## config.mk

```make
export PLATFORM = ihp-sg13g2
export DESIGN_NAME = mem_arbiter
export DESIGN_NICKNAME = d
export VERILOG_FILES = /design/src/rtl/mem_pkg.sv /design/src/rtl/starve_counter.sv /design/src/rtl/mem_arbiter.sv
export SDC_FILE = /design/constraint.sdc
export NUM_CORES = 1
export LEC_CHECK = 0
export ABC_AREA = 1
export BUFFER_PORTS_ARGS = -buffer_cell sg13g2_buf_2
export CAP_MARGIN = 20
export CORE_UTILIZATION = 28
export DETAILED_ROUTE_END_ITERATION = 10
export GPL_TIMING_DRIVEN = 0
export PLACE_DENSITY = 0.87
export SETUP_SLACK_MARGIN = 0.2
export SLEW_MARGIN = 40
export SYNTH_ARGS = -nofsm -noshare
export SYNTH_HDL_FRONTEND = slang
export SYNTH_SLANG_ARGS = --single-unit
```

## constraint.sdc

```tcl
create_clock -name clk -period 0.95 [get_ports clk]
set_input_delay 0.1425 -clock clk [delete_from_list [all_inputs] [get_ports clk]]
set_output_delay 0.1425 -clock clk [all_outputs]
set_load 0.01 [all_outputs]
```

## src/rtl/mem_pkg.sv

```systemverilog
// Shared definitions for the unified-memory arbiter: write-size encoding and
// the owner tag that routes each one-cycle-late read response.
package mem_pkg;

    localparam logic [1:0] WR_NONE = 2'b00;
    localparam logic [1:0] WR_BYTE = 2'b01;
    localparam logic [1:0] WR_HALF = 2'b10;
    localparam logic [1:0] WR_WORD = 2'b11;

    // Wide enough for the largest allowed starvation limit (15).
    localparam int STARVE_CNT_W = 4;

    typedef enum logic [1:0] {
        NONE    = 2'd0,
        INSTR   = 2'd1,
        DATA_RD = 2'd2,
        DATA_WR = 2'd3
    } owner_t;

    // Tag for the request granted this cycle; NONE when nothing was granted.
    function automatic owner_t grant_owner(input logic gnt_i, input logic gnt_d,
                                           input logic [1:0] wr);
        owner_t o;
        o = NONE;
        if (gnt_i)
            o = INSTR;
        else if (gnt_d)
            o = (wr != WR_NONE) ? DATA_WR : DATA_RD;
        return o;
    endfunction

endpackage

```

## src/rtl/starve_counter.sv

```systemverilog
// Saturating counter of consecutive refused instruction-fetch cycles; at_limit
// tells the arbiter to hand the next grant to the instruction port.
module starve_counter #(
    parameter int LIMIT = 4,
    parameter int W     = 4
) (
    input  logic clk,
    input  logic rst,
    input  logic inc_i,
    input  logic clr_i,
    output logic at_limit_o
);

    localparam logic [W-1:0] LIM = W'(LIMIT);

    logic [W-1:0] cnt_q, cnt_d;

    // Clear wins over increment; the count never passes LIM.
    always_comb begin
        cnt_d = cnt_q;
        if (clr_i)
            cnt_d = '0;
        else if (inc_i && (cnt_q < LIM))
            cnt_d = cnt_q + 1'b1;
    end

    always_ff @(posedge clk) begin
        if (rst)
            cnt_q <= '0;
        else
            cnt_q <= cnt_d;
    end

    assign at_limit_o = (cnt_q >= LIM);

endmodule

```

## src/rtl/mem_arbiter.sv

```systemverilog
// Arbitrates the core's fetch and data ports onto one single-ported memory:
// data first, with a starvation guard for fetches; responses follow by one cycle.
module mem_arbiter
    import mem_pkg::*;
#(
    parameter int STARVE_LIMIT = 4,
    parameter int ADDR_WIDTH   = 32
) (
    input  logic                  clk,
    input  logic                  rst,

    input  logic                  i_req_valid,
    output logic                  i_req_ready,
    input  logic [ADDR_WIDTH-1:0] i_req_addr,
    output logic                  i_resp_valid,
    output logic [31:0]           i_resp_data,

    input  logic                  d_req_valid,
    output logic                  d_req_ready,
    input  logic [ADDR_WIDTH-1:0] d_req_addr,
    input  logic [1:0]            d_req_wr,
    input  logic [31:0]           d_req_wdata,
    output logic                  d_resp_valid,
    output logic [31:0]           d_resp_data,

    output logic [ADDR_WIDTH-1:0] mem_rd_addr,
    input  logic [31:0]           mem_rd_data,
    output logic [1:0]            mem_wr,
    output logic [ADDR_WIDTH-1:0] mem_wr_addr,
    output logic [31:0]           mem_wr_data
);

    if (STARVE_LIMIT < 1 || STARVE_LIMIT > 15) begin : g_bad_limit
        $error("mem_arbiter: STARVE_LIMIT must be in 1..15");
    end

    logic   at_limit;
    logic   gnt_i, gnt_d;
    logic   starve_inc, starve_clr;
    owner_t owner_q, owner_d;

    // Data wins a conflict unless the fetch port has waited its full quota.
    always_comb begin
        gnt_i = !rst && i_req_valid && (!d_req_valid || at_limit);
        gnt_d = !rst && d_req_valid && !gnt_i;
    end

    assign i_req_ready = gnt_i;
    assign d_req_ready = gnt_d;

    assign starve_inc = i_req_valid && !gnt_i;
    assign starve_clr = gnt_i || !i_req_valid;

    starve_counter #(
        .LIMIT (STARVE_LIMIT),
        .W     (STARVE_CNT_W)
    ) u_starve (
        .clk        (clk),
        .rst        (rst),
        .inc_i      (starve_inc),
        .clr_i      (starve_clr),
        .at_limit_o (at_limit)
    );

    always_comb begin
        mem_rd_addr = '0;
        mem_wr      = WR_NONE;
        mem_wr_addr = '0;
        mem_wr_data = '0;
        if (gnt_i) begin
            mem_rd_addr = i_req_addr;
        end else if (gnt_d) begin
            mem_rd_addr = d_req_addr;
            mem_wr      = d_req_wr;
            if (d_req_wr != WR_NONE) begin
                mem_wr_addr = d_req_addr;
                mem_wr_data = d_req_wdata;
            end
        end
    end

    always_ff @(posedge clk) begin
        if (rst)
            owner_q <= NONE;
        else
            owner_q <= owner_d;
    end

    always_comb begin
        owner_d = grant_owner(gnt_i, gnt_d, d_req_wr);
    end

    // Gating with rst drops a response that was in flight when reset arrived.
    always_comb begin
        i_resp_valid = 1'b0;
        i_resp_data  = '0;
        d_resp_valid = 1'b0;
        d_resp_data  = '0;
        if (!rst) begin
            case (owner_q)
                INSTR: begin
                    i_resp_valid = 1'b1;
                    i_resp_data  = mem_rd_data;
                end
                DATA_RD: begin
                    d_resp_valid = 1'b1;
                    d_resp_data  = mem_rd_data;
                end
                DATA_WR: begin
                    d_resp_valid = 1'b1;
                end
                default: ;
            endcase
        end
    end

endmodule

```

## ihp-sg13g2_excerpts/config.mk

```make
# From ihp-sg13g2/config.mk (excerpt)
# A value set with ?= is a default, which the design's own settings replace.
export DONT_USE_CELLS += \
sg13g2_lgcp_1 \
sg13g2_sighold \
sg13g2_slgcp_1 \
sg13g2_dfrbp_2
export CORE_MARGIN ?= 17.5
export PLACE_DENSITY ?= 0.65
export MIN_ROUTING_LAYER    ?= Metal2
export MAX_ROUTING_LAYER    ?= Metal5
```

## ihp-sg13g2_excerpts/tech.lef

```lef
# From ihp-sg13g2/lef/sg13g2_tech.lef (excerpt)
LAYER Metal2
  TYPE ROUTING ;
  DIRECTION VERTICAL ;
  PITCH 0.48 ;
  WIDTH 0.20 ;
END Metal2
LAYER Metal3
  TYPE ROUTING ;
  DIRECTION HORIZONTAL ;
  PITCH 0.42 ;
  WIDTH 0.20 ;
END Metal3
LAYER Metal4
  TYPE ROUTING ;
  DIRECTION VERTICAL ;
  PITCH 0.48 ;
  WIDTH 0.20 ;
END Metal4
LAYER Metal5
  TYPE ROUTING ;
  DIRECTION HORIZONTAL ;
  PITCH 0.42 ;
  WIDTH 0.20 ;
END Metal5
# From ihp-sg13g2/lef/sg13g2_stdcell.lef (excerpt)
SITE CoreSite
  CLASS CORE ;
  SIZE 0.48 BY 3.78 ;
END CoreSite
```

## ihp-sg13g2_excerpts/setRC.tcl

```tcl
# From ihp-sg13g2/setRC.tcl (excerpt)
# kohm/um and pF/um, for estimates until the routed wires are extracted.
set_layer_rc -layer Metal2 -resistance 2.53519E-03 -capacitance 1.69121E-04
set_layer_rc -layer Metal3 -resistance 1.54329E-03 -capacitance 1.82832E-04
set_layer_rc -layer Metal4 -resistance 6.31424E-04 -capacitance 1.66454E-04
set_layer_rc -layer Metal5 -resistance 6.84051E-04 -capacitance 8.57431E-05
set_wire_rc -signal -resistance 2.07259E-03 -capacitance 1.73072E-04
set_wire_rc -clock -resistance 2.48603E-03 -capacitance 1.44812E-04
```

## ihp-sg13g2_excerpts/cells.lib

```liberty
/* Parts of the Liberty data used for synthesis and timing (excerpt, values as in the source). It
   holds, for a selection of cell families, the type with the most instances after synthesis (run
   1). Some cells of the worst setup path after layout (run 1) are included. Some of that path's
   arcs have their delay table, in full. Further tables are examples, with their first few index
   points only. Other cells, attributes and tables are omitted. */
/* ihp-sg13g2/lib/sg13g2_stdcell_typ_1p20V_25C.lib */
library (sg13g2_stdcell_typ_1p20V_25C) {
  delay_model : table_lookup;
  capacitive_load_unit (1,pf);
  leakage_power_unit : "1pW";
  time_unit : "1ns";
  voltage_unit : "1V";
  nom_temperature : 25;
  nom_voltage : 1.2;
  operating_conditions (sg13g2_stdcell_typ_1p20V_25C) {
    process : 1;
    temperature : 25;
    voltage : 1.2;
  }
  power_lut_template (POWER_7x7ds1) {
    variable_1 : input_transition_time;
    variable_2 : total_output_net_capacitance;
  }
  lu_table_template (TIMING_DELAY_7x7ds1) {
    variable_1 : input_net_transition;
    variable_2 : total_output_net_capacitance;
  }
  cell (sg13g2_buf_8) {
    area : 23.5872;
    pin (X) {
      direction : "output";
      function : "A";
      timing () {
        related_pin : "A";
        timing_sense : positive_unate;
        timing_type : combinational;
        cell_rise (TIMING_DELAY_7x7ds1) {
          index_1 ("0.0186, 0.0966, 0.174, 0.3294, 0.6408, 1.263, 2.5074");
          index_2 ("0.001, 0.1872, 0.312, 0.5184, 0.864, 1.44, 2.4");
          values ( \
            "0.0558704, 0.128711, 0.172578, 0.244419, 0.365035, 0.565099, 0.898737", \
            "0.0936785, 0.167695, 0.211413, 0.283443, 0.403843, 0.604508, 0.938082", \
            "0.118276, 0.194256, 0.23788, 0.309986, 0.430223, 0.630608, 0.964049", \
            "0.153844, 0.234287, 0.277558, 0.348997, 0.468887, 0.668695, 1.00243", \
            "0.202884, 0.292883, 0.335451, 0.406911, 0.526009, 0.725633, 1.05896", \
            "0.269509, 0.377137, 0.419155, 0.489546, 0.608051, 0.806617, 1.13888", \
            "0.359444, 0.487487, 0.536873, 0.606497, 0.725066, 0.923544, 1.25452" \
          );
        }
      }
    }
    pin (A) {
      direction : "input";
      capacitance : 0.00856578;
    }
  }
  cell (sg13g2_inv_1) {
    area : 5.4432;
    cell_leakage_power : 63.0032;
    pin (Y) {
      direction : "output";
      function : "!(A)";
      internal_power () {
        related_pin : "A";
        rise_power (POWER_7x7ds1) {
          index_1 ("0.0186, 0.0966");
          index_2 ("0.001, 0.0234, 0.039");
          values ( \
            "0.00151837, 0.00195253, 0.00194656", \
            "0.00151792, 0.00171085, 0.00178751" \
          );
        }
      }
    }
    pin (A) {
      direction : "input";
      capacitance : 0.00286745;
    }
  }
  cell (sg13g2_nand2_1) {
    area : 7.2576;
    cell_leakage_power : 81.2456;
    pin (Y) {
      direction : "output";
      function : "!(A*B)";
    }
    pin (A) {
      direction : "input";
      capacitance : 0.00288593;
    }
    pin (B) {
      direction : "input";
      capacitance : 0.00297812;
    }
  }
  cell (sg13g2_nand3_1) {
    area : 9.072;
    pin (Y) {
      direction : "output";
      function : "!(A*B*C)";
      timing () {
        related_pin : "B";
        timing_sense : negative_unate;
        timing_type : combinational;
        cell_fall (TIMING_DELAY_7x7ds1) {
          index_1 ("0.0186, 0.0966, 0.174, 0.3294, 0.6408, 1.263, 2.5074");
          index_2 ("0.001, 0.0234, 0.039, 0.0648, 0.108, 0.18, 0.3");
          values ( \
            "0.0533148, 0.188643, 0.281644, 0.435409, 0.692412, 1.12095, 1.83511", \
            "0.0793009, 0.223065, 0.316535, 0.470481, 0.727995, 1.15692, 1.87092", \
            "0.0964369, 0.254611, 0.349713, 0.504202, 0.761771, 1.19054, 1.9057", \
            "0.119542, 0.308527, 0.411013, 0.569884, 0.82877, 1.25777, 1.97299", \
            "0.151558, 0.395689, 0.514605, 0.689952, 0.960926, 1.39386, 2.10871", \
            "0.19783, 0.52577, 0.675432, 0.886294, 1.19177, 1.65365, 2.38264", \
            "0.268195, 0.709684, 0.911292, 1.18024, 1.55747, 2.09096, 2.88425" \
          );
        }
      }
    }
    pin (A) {
      direction : "input";
      capacitance : 0.00287977;
    }
    pin (B) {
      direction : "input";
      capacitance : 0.00300949;
    }
    pin (C) {
      direction : "input";
      capacitance : 0.00297917;
    }
  }
  cell (sg13g2_nor2_1) {
    area : 7.2576;
    cell_leakage_power : 82.9235;
    pin (Y) {
      direction : "output";
      function : "!(A+B)";
      internal_power () {
        related_pin : "B";
        rise_power (POWER_7x7ds1) {
          index_1 ("0.0186, 0.0966, 0.174");
          index_2 ("0.001, 0.0234, 0.039");
          values ( \
            "0.00214703, 0.00254861, 0.00255102", \
            "0.00206685, 0.00230515, 0.00233929", \
            "0.00221496, 0.00228389, 0.00230219" \
          );
        }
      }
    }
    pin (A) {
      direction : "input";
      capacitance : 0.00304068;
    }
    pin (B) {
      direction : "input";
      capacitance : 0.00291906;
    }
  }
}
```

== Yosys cells after proc, flatten, opt, wreduce, memory -nomap -nowiden ==
Index checks and enable logic that the tools add are counted.

* Bits in registers: 6
* Input port bits: 134
* Word-level logic and storage cells: 47

* Add/subtract/negate cells: 1
* $lt $le $gt $ge: 2
* Equality and inequality tests: 3
* Multiplexer cells: 21
* Bitwise logic cells: 1
* Reduce and logical (&&, ||, !) cells: 16

{| class="wikitable"
|+ Operator list
! cell !! number
|-
| 32-bit 2-to-1 mux || 12
|-
| 1-bit 2-to-1 mux || 7
|-
| 1-bit logical AND || 6
|-
| 4-bit by 1-bit adder with 4-bit output, second input constant || 1
|-
| 2-bit equality test, second input constant || 2
|-
| 4-bit by 3-bit greater-or-equal comparator with 1-bit output, second input constant || 1
|-
| 1-bit zero test || 4
|-
| 4-bit by 3-bit less-than comparator with 1-bit output, second input constant || 1
|-
| 2-bit 2-to-1 mux || 2
|-
| 2-bit OR reduction || 2
|-
| 3-bit OR reduction || 1
|-
| 2-bit by 1-bit equality test with 1-bit output, second input constant || 1
|-
| 1-bit logical OR || 2
|-
| 2-bit nonzero test || 1
|-
| 1-bit NOT || 1
|}

== Longest topological paths before layout ==
Gate-level depths: netlist (run 1).

* Depth after elaboration: 7
* Depth in mapped cells: 9
* Depth with buffers taken out: 7

== Hierarchy ==
Synthesis (run 1) repeated with hierarchy kept, for this count alone.

* Cell total of the unflattened synthesis: 335
* Area, all modules: 2966.5 µm²

{| class="wikitable"
|+ Modules (own cells, without submodules)
! module !! instances !! cells each !! area an instance (µm²) !! sequential area each (µm²)
|-
| mem_arbiter || 1 || 312 || 2609.1 || 98.0
|-
| starve_counter || 1 || 23 || 357.4 || 196.0
|}

== Least setup slack after synthesis (run 1) ==
Ideal clock, no wire load.

* Path kind: flip-flop to output port
* From: register u_starve.cnt_q[2]
* To: output port mem_wr_addr[0]
* Arrival: 0.896 ns
* Setup slack: -0.089 ns
* Stages on the path, launching flop included: 10
* Path buffers: 2
* Cell sequence: dfrbpq_1 -> nor2_2 -> nand2_1 -> nand2_1 -> nand2_2 -> nor2b_2 -> nor2_1 -> buf_4 -> buf_8 -> nor2_2

* Word-level cells in the longest chain between the ends: 7

{| class="wikitable"
|+ Ends and longest elaborated chain
! item !! line !! text
|-
| start: declaration || starve_counter.sv:16 || <nowiki>logic [W-1:0] cnt_q, cnt_d;</nowiki>
|-
| start signal: assignment || starve_counter.sv:31 || <nowiki>cnt_q <= cnt_d;</nowiki>
|-
| 4-bit by 3-bit greater-or-equal comparator with 1-bit output * || starve_counter.sv:34 || <nowiki>assign at_limit_o = (cnt_q >= LIM);</nowiki>
|-
| 1-bit logical OR * || mem_arbiter.sv:44 || <nowiki>gnt_i = !rst && i_req_valid && (!d_req_valid || at_limit);</nowiki>
|-
| 1-bit logical AND * || mem_arbiter.sv:44 ||
|-
| 1-bit zero test || mem_arbiter.sv:45 || <nowiki>gnt_d = !rst && d_req_valid && !gnt_i;</nowiki>
|-
| 1-bit logical AND || mem_arbiter.sv:45 ||
|-
| 32-bit 2-to-1 mux || mem_arbiter.sv:72 || <nowiki>end else if (gnt_d) begin</nowiki>
|-
| 32-bit 2-to-1 mux * || mem_arbiter.sv:70 || <nowiki>if (gnt_i) begin</nowiki>
|-
| end: declaration || mem_arbiter.sv:29 || <nowiki>output logic [ADDR_WIDTH-1:0] mem_wr_addr,</nowiki>
|}

Every way passes the cells marked *; elsewhere a longest branch is shown, timed or not.

== Worst setup path after layout (run 1) ==
* From: register u_starve.cnt_q[3]
* To: register u_starve.cnt_q[1]

* Word-level cells in the longest chain between the ends: 6
* Elaborated cells between the ends (all ways): 9
* Those cells by class: order compare (2); reduce/logical (7)

{| class="wikitable"
|+ Ends and longest elaborated chain
! item !! line !! text
|-
| 4-bit by 3-bit greater-or-equal comparator with 1-bit output || starve_counter.sv:34 ||
|-
| 1-bit logical OR || mem_arbiter.sv:44 ||
|-
| 1-bit logical AND || mem_arbiter.sv:44 ||
|-
| 1-bit zero test || mem_arbiter.sv:51 || <nowiki>assign starve_inc = i_req_valid && !gnt_i;</nowiki>
|-
| 1-bit logical AND || mem_arbiter.sv:51 ||
|-
| 1-bit logical AND || starve_counter.sv:23 || <nowiki>else if (inc_i && (cnt_q < LIM))</nowiki>
|}

Parallel ways exist; a longest one is shown, timed or not.
A chain may end at the register's enable or synchronous reset.

== Cells and area after synthesis (run 1), for the excerpt's cell types ==
{| class="wikitable"
|+ Instances and area
! cell type !! number !! total area (µm²)
|-
| inv_1 || 72 || 391.9
|-
| nor2_1 || 66 || 479.0
|-
| nand2_1 || 39 || 283.0
|-
| buf_8 || 5 || 117.9
|-
| nand3_1 || 2 || 18.1
|-
| other types (14) || 131 || 1545.9
|-
| all cells || 315 || 2835.9
|}

== Cell delays on the worst setup path of the routed design (run 1) ==
With extracted wires. A load is pins plus wire; the timer also models wire resistance, so a delay can differ from the table's value at that load.

* Path kind: flip-flop to flip-flop
* Clock arrival at the launching flip-flop: 0.1599 ns

{| class="wikitable"
|+ Arc by arc
! cell type !! pins !! transitions !! input wire delay (ns) !! input transition (ns) !! fanout !! output load (pF) !! cell delay (ns)
|-
| dfrbpq_2 || CLK to Q || rise to fall || 0.0000 || 0.0359 || 1 || 0.0095 || 0.1867
|-
| nor2_2 || A to Y || fall to rise || 0.0002 || 0.0285 || 2 || 0.0071 || 0.0608
|-
| buf_1 || A to X || rise to rise || 0.0000 || 0.0479 || 1 || 0.0090 || 0.0858
|-
| buf_1 || A to X || rise to rise || 0.0002 || 0.0460 || 1 || 0.0090 || 0.0848
|-
| buf_2 || A to X || rise to rise || 0.0001 || 0.0458 || 1 || 0.0096 || 0.0823
|-
| buf_2 || A to X || rise to rise || 0.0002 || 0.0317 || 1 || 0.0104 || 0.0767
|-
| buf_1 || A to X || rise to rise || 0.0002 || 0.0325 || 1 || 0.0039 || 0.0642
|-
| buf_1 || A to X || rise to rise || 0.0000 || 0.0262 || 1 || 0.0027 || 0.0579
|-
| buf_1 || A to X || rise to rise || 0.0000 || 0.0214 || 1 || 0.0036 || 0.0586
|-
| buf_1 || A to X || rise to rise || 0.0000 || 0.0246 || 1 || 0.0080 || 0.0727
|-
| buf_1 || A to X || rise to rise || 0.0001 || 0.0413 || 1 || 0.0087 || 0.0819
|-
| buf_1 || A to X || rise to rise || 0.0001 || 0.0445 || 1 || 0.0044 || 0.0707
|-
| buf_2 || A to X || rise to rise || 0.0000 || 0.0284 || 1 || 0.0123 || 0.0780
|-
| buf_8 || A to X || rise to rise || 0.0002 || 0.0360 || 1 || 0.0126 || 0.0688
|-
| buf_8 || A to X || rise to rise || 0.0002 || 0.0206 || 3 || 0.0222 || 0.0651
|-
| nand3_1 || B to Y || rise to fall || 0.0001 || 0.0242 || 1 || 0.0115 || 0.1187
|-
| a21oi_2 || A2 to Y || fall to rise || 0.0002 || 0.1447 || 1 || 0.0063 || 0.1054
|}

* Arrival: 1.5812 ns
* Data required time: 0.9756 ns
* Setup slack: -0.6057 ns

==> results of run 1 <==
cells by family after synthesis:
kind of cell           after synthesis  share of synthesized area (%)
AND/OR/NAND/NOR                    179                           55.3
buffers and inverters               91                           21.8
AO/OA/AOI/OAI                       36                           11.5
flip-flops                           6                           10.4
other                                2                          0.512
XOR/XNOR                             1                          0.512
routing by layer:
layer,vias to the layer above,share of wire [%],global-route usage [%]
Metal5,-,0.29,0
Metal2,1603,46,31.9
Metal1,1685,-,-
Metal4,4,7.4,0.665
Metal3,227,46,21.1
report_power, final:
part	internal, W	switching (W)
sequential	0.000353	0.00000448
clock	0.000115	0.0000655
combinational	0.000726	0.000541
total	0.00119	0.000611
synthesized netlist by cell type, drive strengths merged:
cell    instances  share of area (%)
nor2           99                 30
inv            72                 14
nand2          40                 10
nor2b          36                 14
o21ai          32                 10
buf            19                8.0
dfrbpq          6                 10
a21oi           4                1.3
nand3           2               0.64
nand2b          1               0.32
nor3            1               0.32
tiehi           1               0.26
tielo           1               0.26
xor2            1               0.51
metrics by stage:
| step | util (%) | instances | hold WS (ps) |
|---|---|---|---|
| 2_1_floorplan | - | 320 | 277 |
| 3_3_place_gp | 57.6 | 619 | 291 |
| 3_5_place_dp | 59.0 | 637 | 304 |
| 4_1_cts | 76.5 | 694 | 276 |
| 5_1_grt | 81.6 | 706 | 341 |
| 6_report | 81.6 | 706 | 307 |
worst max-delay path, stage by stage (launching register included):
cell and delay, ps:
dfrbpq_2 190, nor2_2 60, buf_1 90, buf_1 80, buf_2 80, buf_2 80, buf_1 60, buf_1 60
buf_1 60, buf_1 70, buf_1 80, buf_1 70, buf_2 80, buf_8 70, buf_8 70, nand3_1 120
a21oi_2 110
path summary, 6_finish.rpt:
check	startpoint	end	slack, ps	depth (start not counted)
hold / removal	i_req_valid	u_starve.cnt_q[2]	310	5
setup / recovery	u_starve.cnt_q[3]	u_starve.cnt_q[1]	-610	16
setup reg to reg	u_starve.cnt_q[3]	u_starve.cnt_q[1]	-610	16
hold reg to reg	u_starve.cnt_q[1]	u_starve.cnt_q[1]	360	2
layout make-up:
cell class / count / area (um2)
timing repair buffer: 383 / 4400
multi-input combinational: 216 / 2230
fill: 337 / 1820
buffer: 19 / 621
inverter: 72 / 401
sequential: 6 / 298
tie: 7 / 50.8
clock buffer: 3 / 43.5
state kept, by name (all words and copies together), names as in the netlist:
name,count
owner_q,2
u_starve.cnt_q,4
cells in the final DEF (no fill, tap or decap), types with 4 or more instances in the layout:
cell type | netlist | routed
buf_8 | 5 | 33
buf_1 | 13 | 30
buf_4 | 1 | 4
dfrbpq_1 | 6 | 4
o21ai_1 | 32 | 32
tiehi | 1 | 6
nor2_2 | 33 | 99
nor2b_1 | 16 | 11
inv_1 | 72 | 69
buf_16 | 0 | 26
nor2b_2 | 20 | 25
nand2_2 | 1 | 13
buf_2 | 0 | 312
nand2_1 | 39 | 27
timing repair:
item	CTS	global route
endpoints found under the hold margin	0	0
resized for setup	170	58
pin swaps	9	10
setup endpoints to repair	170	171
setup buffers	54	11
==> impl_metrics.tcl, run 1 <==
set metrics [dict create \
    crit_type "reg2reg" \
    finClkSkew_ps 5.56 \
    maxCapViolCount 0 \
    drive_gt1_share_pct 73.7 \
    ctsHoldBuffers 0 \
    pre_cts_slack_ps -722 \
    drcViolationCount 0 \
    syn_inst 315 \
    syn_area_per_cell_um2 9.00 \
    clk_pin_slew_worst_paths_ps 40 \
    powerDensity_nw_per_um2 224 \
    dieArea_um2 18400 \
    die_x_um 136 \
    yosysSeqAreaShare_pct 10.4 \
    pin_count 300 \
    antenna_found_initial 0 \
    finalHoldViolations 0 \
    die_h_um 136 \
    grt_pass1_wl_um 26200 \
    diodes 0 \
    nWellTaps 0 \
    drt_iter0_markers 419 \
    wl_metal3_um 9630 \
    cts_tree "done" \
    dr_total_vias 3519 \
    grt_overflow 0 \
    io_buffers 299 \
    worst_pin_slew_ps 229 \
    ir_drop_v 0.00299 \
    maxSlewViolCount 0 \
    initial_core_util_pct 28.8 \
    slew_headroom_pct 90.9 \
    finalSetupViolCount 171 \
    syn2layout_area_growth_pct 184 \
    crit_arrival_ps 1580 \
    gr-usage-all-layers_pct 13.1 \
    htree_levels 1 \
    cts_max_path_buffers 2 \
    dp_hpwl_um 14800 \
    status "finished with violations" \
    fmax_mhz 643 \
    fin_crit_sh_pct 164 \
    tns_ps -59090 \
    row_count 26 \
    synth_seq_cells 6 \
    cts-buffers-inserted 3 \
    drv_fanout 0 \
    vias_per_cell 4.98 \
    setup_slack_ps -606 \
    gp_congestion 0.659 \
    cp-start-kind "register" \
    grt_max_degree 11 \
    clkSinkCount 6 \
    ys_warn_count 1 \
    dr.pass1.iters 5 \
    violations "setup timing" \
    endpoint_kind "register" \
    clk-insertion-delay-late_ps 160 \
    final_cell_area_um2 8040 \
    synth_area_um2 2840 \
    metal4WireLength_um 1540 \
    period_needed_ps 1560 \
    core-area_um2 9860 \
    drt-metal2-wl_um 9670 \
    cp_max_fo 3 \
    power_leakage_nw 239 \
    first_global_vias 3362 \
    worst_ep_required_time_ps 980 \
    grt_setup_unrepaired "true" \
    fin_nets 842 \
    placed_area_um2 5810 \
    synth.distinct_cells 19 \
    ant_nets 0 \
    finalWirelength_um 20900 \
    cts_root_buffer "buf_4" \
    hold_class "in2reg" \
    total_power_w 0.00180 \
    avgRoutedWirePerCell_um 29.6 \
]
(Power assumes the default switching activity.)
==> inputs of run 2 (changes only) <==
Settings changed: CORE_UTILIZATION 28 to 29, PLACE_DENSITY 0.87 to 0.88, SYNTH_HIERARCHICAL set to 1.
==> impl_metrics.tcl, run 2 <==
set metrics [dict create \
    yosys.area.top_type "nor2b_1" \
    synth.distinct_cells 19 \
    gp_congestion 0.616 \
    clkSinkCount 6 \
    reg2reg_from "u_starve/cnt_q[2]" \
    cts-buffers-inserted 3 \
    top_register "u_starve/cnt_q" \
    worstHoldPathCells 3 \
    vias_per_cell 5.68 \
    status "finished with violations" \
    power_leakage_nw 207 \
    yosysSeqAreaShare_pct 9.91 \
    drv_fanout 0 \
    crit_type "reg2reg" \
    utilization_pct 87.1 \
    io_buffers 298 \
    p_clk_share_pct 11.1 \
    r2r_cells 17 \
    slew_headroom_pct 92.6 \
    clk_pin_slew_worst_paths_ps 40 \
    powerDensity_nw_per_um2 218 \
    pre_cts_slack_ps -733 \
    worstHoldStart "rst" \
    antenna_found_initial 0 \
    reg_top3 "u_starve/cnt_q: 4 flops, owner_q: 2 flops" \
    ant_nets 0 \
    nWellTaps 0 \
    grt_pass1_wl_um 28200 \
    finalHoldViolations 0 \
    die_h_um 136 \
    drcViolationCount 0 \
    worst_pin_slew_ps 185 \
    first_global_vias 3696 \
    drt-metal2-wl_um 11900 \
    synth_area_um2 2970 \
    syn2layout_area_growth_pct 191 \
    clk-insertion-delay-late_ps 170 \
    cts_max_path_buffers 2 \
    synth.most_common_cell "nor2_1" \
    final-seq-area_um2 299 \
    cp-start-kind "register" \
    fin_crit_sh_pct 154 \
    worst_ep_required_time_ps 990 \
    wl_metal3_um 9250 \
    crit_arrival_ps 1500 \
    dr_total_vias 4121 \
    cts_root_buffer "buf_4" \
    pin_count 300 \
    cp_max_fo 2 \
    cts_tree "done" \
    pwr-share-comb_pct 70.0 \
    gr-usage-all-layers_pct 13.8 \
    metal4WireLength_um 2320 \
    p_sw_share_pct 33.5 \
    hold_path_end "u_starve/cnt_q[0]" \
    tns_ps -56780 \
    synth_seq_cells 6 \
    dr.pass1.iters 4 \
    ys_warn_count 4 \
    avgRoutedWirePerCell_um 32.4 \
    fin_nets 860 \
    grt_max_degree 9 \
    reg2reg_slack_ps -510 \
    row_count 26 \
    grt_overflow 0 \
    grt_setup_unrepaired "true" \
    fillCellCount 322 \
    power.switching_w 0.000629 \
    multi_input_comb_area_um2 2670 \
    ys.flop_type "dfrbpq_1" \
    synth_common_cells "nor2_1 (69), nor2b_1 (68), inv_1 (43)" \
    period_needed_ps 1460 \
    maxCapViolCount 0 \
    finalSetupViolCount 170 \
    ir_drop_v 0.00486 \
    violations "setup timing" \
    final_cell_mix "buf_2 (311), nor2_2 (67), nor2b_2 (63)" \
    endpoint_kind "register" \
    syn_area_per_cell_um2 8.86 \
    largest_reg_flops 4 \
    layout_commonest_cell "buf_2" \
    intPower_w 0.00125 \
    fmax_mhz 685 \
    yosys-top-cells-area "nor2b_1 (21%), nor2_1 (17%), nand4_1 (12%), nand2_1 (10%), nand3_1 (10%)" \
    dp_hpwl_um 15500 \
    finClkSkew_ps 4.88 \
    p_seq_share_pct 18.9 \
    initial_core_util_pct 29.9 \
    drt_iter0_markers 356 \
    htree_levels 1 \
    hold_class "in2reg" \
    die_x_um 136 \
    dieArea_um2 18500 \
    diodes 0 \
    core-area_um2 9910 \
    finalWirelength_um 23500 \
    drive_gt1_share_pct 72.4 \
    syn_inst 335 \
    reg2reg_to "u_starve/cnt_q[0]" \
    maxSlewViolCount 0 \
    setup_slack_ps -509 \
    netlist.area_leader.share_pct 20.8 \
    ctsHoldBuffers 0 \
]
-- run 2: kinds of logic after synthesis --
kind of cell | Yosys count | synth area share, %
compound gates | 3 | 0.917
xor+xnor | 1 | 0.489
buf+inv | 74 | 16.6
flops | 6 | 9.91
other cells | 2 | 0.489
simple gates | 249 | 71.6
-- run 2: worst max-delay path by stage --
| stage | startpoint | endpoint | slack (ps) |
|---|---|---|---|
| CTS | u_starve/cnt_q[3] | mem_wr_addr[21] | -360 |
| detailed placement | u_starve/cnt_q[3] | mem_wr_addr[21] | -730 |
| floorplan | u_starve/cnt_q[2] | mem_wr_addr[10] | -30 |
| finish | u_starve/cnt_q[2] | u_starve/cnt_q[0] | -510 |
| global placement | u_starve/cnt_q[2] | mem_wr_addr[30] | -290 |
| global route | u_starve/cnt_q[2] | u_starve/cnt_q[0] | -570 |
-- run 2: layout make-up --
cell class                 count  area share (%)
inverter                      44            2.94
buffer                        30            9.30
sequential                     6            3.47
clock buffer                   4           0.589
multi-input combinational    253            31.0
timing repair buffer         382            52.2
tie                            6           0.505
-- run 2: metal layers --
layer   track usage, %  vias to the layer above  part of all wire, %
Metal4           0.687                        6                  9.9
Metal2            36.6                     1956                   50
Metal5               0                        -                 0.28
Metal3            19.8                      332                   39
Metal1               -                     1827                    -
-- run 2: critical path, stage by stage, from the launching register on --
cell      delay, ps
dfrbpq_2        200
nor2_2           50
buf_1            70
buf_1            70
buf_1            70
buf_2            80
buf_2            70
buf_2            70
buf_2            70
buf_2            70
buf_2            70
buf_2            70
buf_2            70
buf_2            70
buf_2            70
nand2_2          40
nand2_2          70
a21oi_2          70
-- run 2: what timing repair did --
action | in CTS | in global routing
cloned | 0 | 0
setup endpoints to repair | 170 | 172
setup buffers | 37 | 19
pin swaps | 7 | 18
gates resized for setup | 172 | 80
-- run 2: metrics by stage --
| step | area [um2] | total power (W) | cells | hold WS [ps] |
|---|---|---|---|---|
| floorplan | 3270 | 0.000735 | 339 | 283 |
| global placement | 5970 | 0.00114 | 637 | 294 |
| detailed placement | 6170 | 0.00119 | 665 | 301 |
| CTS | 7640 | 0.00161 | 706 | 251 |
| global route | 8630 | 0.00195 | 725 | 308 |
| finish | 8630 | 0.00188 | 725 | 299 |
-- run 2: power groups by stage --
stage | sequential (W) | combinational [W] | clock (W)
after floorplan | 0.000356 | 0.000379 | 0
after global placement | 0.000357 | 0.000782 | 0
after detailed placement | 0.000357 | 0.000831 | 0
after CTS | 0.000355 | 0.00106 | 0.000189
after global routing | 0.000356 | 0.00137 | 0.000222
final | 0.000356 | 0.00131 | 0.000208
==> inputs of run 3 (changes only) <==
Settings changed: ABC_AREA 1 to unset, CORE_UTILIZATION 29 to 30, PLACE_DENSITY 0.88 to 0.89.
==> impl_metrics.tcl, run 3 <==
set metrics [dict create \
    hold_class "in2reg" \
    diodes 0 \
    finalWirelength_um 19000 \
    ir_drop_v 0.00482 \
    grt_setup_unrepaired "true" \
    slew_headroom_pct 93.3 \
    top_register "u_starve/cnt_q" \
    gp_congestion 0.681 \
    setup_slack_ps -420 \
    synth.distinct_cells 23 \
    fin_crit_sh_pct 144 \
    pin_count 300 \
    netlist.area_leader.share_pct 40.0 \
    grt_overflow 0 \
    pre_cts_slack_ps -741 \
    powerDensity_nw_per_um2 208 \
    grt_pass1_wl_um 24800 \
    ant_nets 0 \
    worst_ep_required_time_ps 810 \
    dr.pass1.iters 4 \
    synth_common_cells "and2_1 (137), inv_1 (36), o21ai_1 (34)" \
    finalSetupViolCount 170 \
    nWellTaps 0 \
    metal4WireLength_um 963 \
    period_needed_ps 1370 \
    clk_pin_slew_worst_paths_ps 30 \
    endpoint_kind "output port" \
    total_power_w 0.00157 \
    fillCellCount 411 \
    yosys-top-cells-area "and2_1 (40%), o21ai_1 (9.9%), dfrbpq_1 (9.5%), nand3_1 (9.3%), buf_16 (8.8%)" \
    dr_total_vias 3346 \
    utilization_pct 75.7 \
    crit_chain "or2_2, and2_2, nor3_2, buf_8, buf_16, buf_16, buf_16, and2_1, buf_2" \
    worst_pin_slew_ps 169 \
    htree_levels 1 \
    fmax_mhz 730 \
    die_h_um 137 \
    layout_commonest_cell "buf_2" \
    cp-start-kind "register" \
    cts_max_path_buffers 2 \
    final_cell_mix "buf_2 (304), and2_1 (135), buf_1 (35)" \
    antenna_found_initial 0 \
    synth_seq_cells 6 \
    finalHoldViolations 0 \
    gr-usage-all-layers_pct 12.3 \
    power_leakage_nw 262 \
    cpMaxStageDelayCell "dfrbpq_1" \
    crit_arrival_ps 1230 \
    synth_area_um2 3110 \
    row_count 26 \
    crit_family "simple AND/OR/NAND/NOR gates" \
    dieArea_um2 18700 \
    synth.most_common_cell "and2_1" \
    maxCapViolCount 0 \
    drv_fanout 0 \
    violations "setup timing" \
    drt_iter0_markers 254 \
    fin_nets 803 \
    cp_max_fo 8 \
    syn_inst 292 \
    die_x_um 137 \
    dp_hpwl_um 14800 \
    clkSinkCount 6 \
    syn_area_per_cell_um2 10.6 \
    slowest_delay_ps 180 \
    largest_reg_flops 4 \
    fin_hold_ws_ps 216 \
    avgRoutedWirePerCell_um 28.5 \
    drcViolationCount 0 \
    cts_tree "done" \
    drt-metal2-wl_um 8580 \
    cp_common_cell "buf_16" \
    cts_root_buffer "buf_4" \
    first_global_vias 3086 \
    drive_gt1_share_pct 57.1 \
    reg_top3 "u_starve/cnt_q: 4 flops, owner_q: 2 flops" \
    yosysSeqAreaShare_pct 9.46 \
    crit_type "reg2out" \
    ys.flop_type "dfrbpq_1" \
    finClkSkew_ps 2.02 \
    critPathBufInv 5 \
    cts-buffers-inserted 3 \
    maxSlewViolCount 0 \
    vias_per_cell 5.02 \
    clk-insertion-delay-late_ps 160 \
    initial_core_util_pct 31.2 \
    grt_max_degree 11 \
    syn2layout_area_growth_pct 143 \
    io_buffers 299 \
    yosys.area.top_type "and2_1" \
    ctsHoldBuffers 0 \
    wl_metal3_um 9390 \
    core-area_um2 9950 \
    ys_warn_count 4 \
    status "finished with violations" \
]
run 3: cell count changes in the layout (fill, tap and decap cells not counted), moves of 4 or more:
cell,before,now
and2_1,0,135
nor2_2,67,4
nor2b_2,63,2
nand2_1,36,0
o21ai_1,0,34
nand4_1,32,0
buf_2,311,304
buf_1,41,35
buf_16,35,29
buf_8,25,19
inv_1,38,33
nor2b_1,5,0
buf_4,4,8
nand2_2,7,3
run 3: layout make-up:
cell class	instances	area (um2)	share of cell area (%)
Clock buffer	3	43.5	0.578
Buffer	24	755	10.0
Inverter	36	201	2.67
Multi-Input combinational cell	224	2100	27.9
Tie cell	6	43.5	0.578
Timing Repair Buffer	368	4090	54.3
Sequential cell	6	298	3.95
run 3: worst reg2reg max path, delay by kind of cell (launching register included):
family	cells	stage delay, ps
and+or+nand+nor	6	610
buffers and inverters	4	330
DFF	1	180
muxes	1	90
run 3: stage by stage:
step | setup TNS [ps] | std cells | cell area [um2]
floorplan | -2750 | 296 | 3280
global placement | -15430 | 595 | 5990
detailed placement | -59290 | 617 | 6150
CTS | -45030 | 649 | 7220
global route | -64540 | 667 | 7540
finish | -52010 | 667 | 7540
run 3: what timing repair did:
| action | in CTS | in global routing |
|---|---|---|
| setup endpoints to repair | 170 | 172 |
| gates resized for setup | 87 | 26 |
| pin swaps | 24 | 21 |
| setup buffers | 29 | 17 |
run 3: where the power goes:
group	switching (W)	total (W)	internal, W
sequential	0.00000350	0.000355	0.000352
combinational	0.000417	0.00104	0.000627
clock	0.0000563	0.000171	0.000115
run 3: logic make-up (layout without fill, tap and decap cells):
family | count (synthesis) | in the layout | share of synthesized area, %
flops | 6 | 6 | 9.46
buf+inv | 60 | 431 | 23.2
mux | 2 | 2 | 1.17
other cells | 2 | 6 | 0.467
simple gates | 188 | 188 | 55.7
compound gates | 34 | 34 | 9.93
run 3: worst paths after layout:
check                    start           endpoint  slack, ps  cells after the start
min reg2reg  u_starve/cnt_q[3]  u_starve/cnt_q[3]        360                      2
max reg2reg  u_starve/cnt_q[2]  u_starve/cnt_q[1]       -360                     11
min                d_req_valid         owner_q[0]        220                      3
max          u_starve/cnt_q[2]    mem_wr_addr[13]       -420                      9
run 3: per-layer routing:
| metal | part of all wire (%) | vias up | track usage (%) |
|---|---|---|---|
| Metal1 | - | 1643 | - |
| Metal2 | 45 | 1559 | 29.7 |
| Metal3 | 49 | 138 | 20.3 |
| Metal4 | 5.1 | 6 | 0.203 |
| Metal5 | 0.23 | - | 0 |
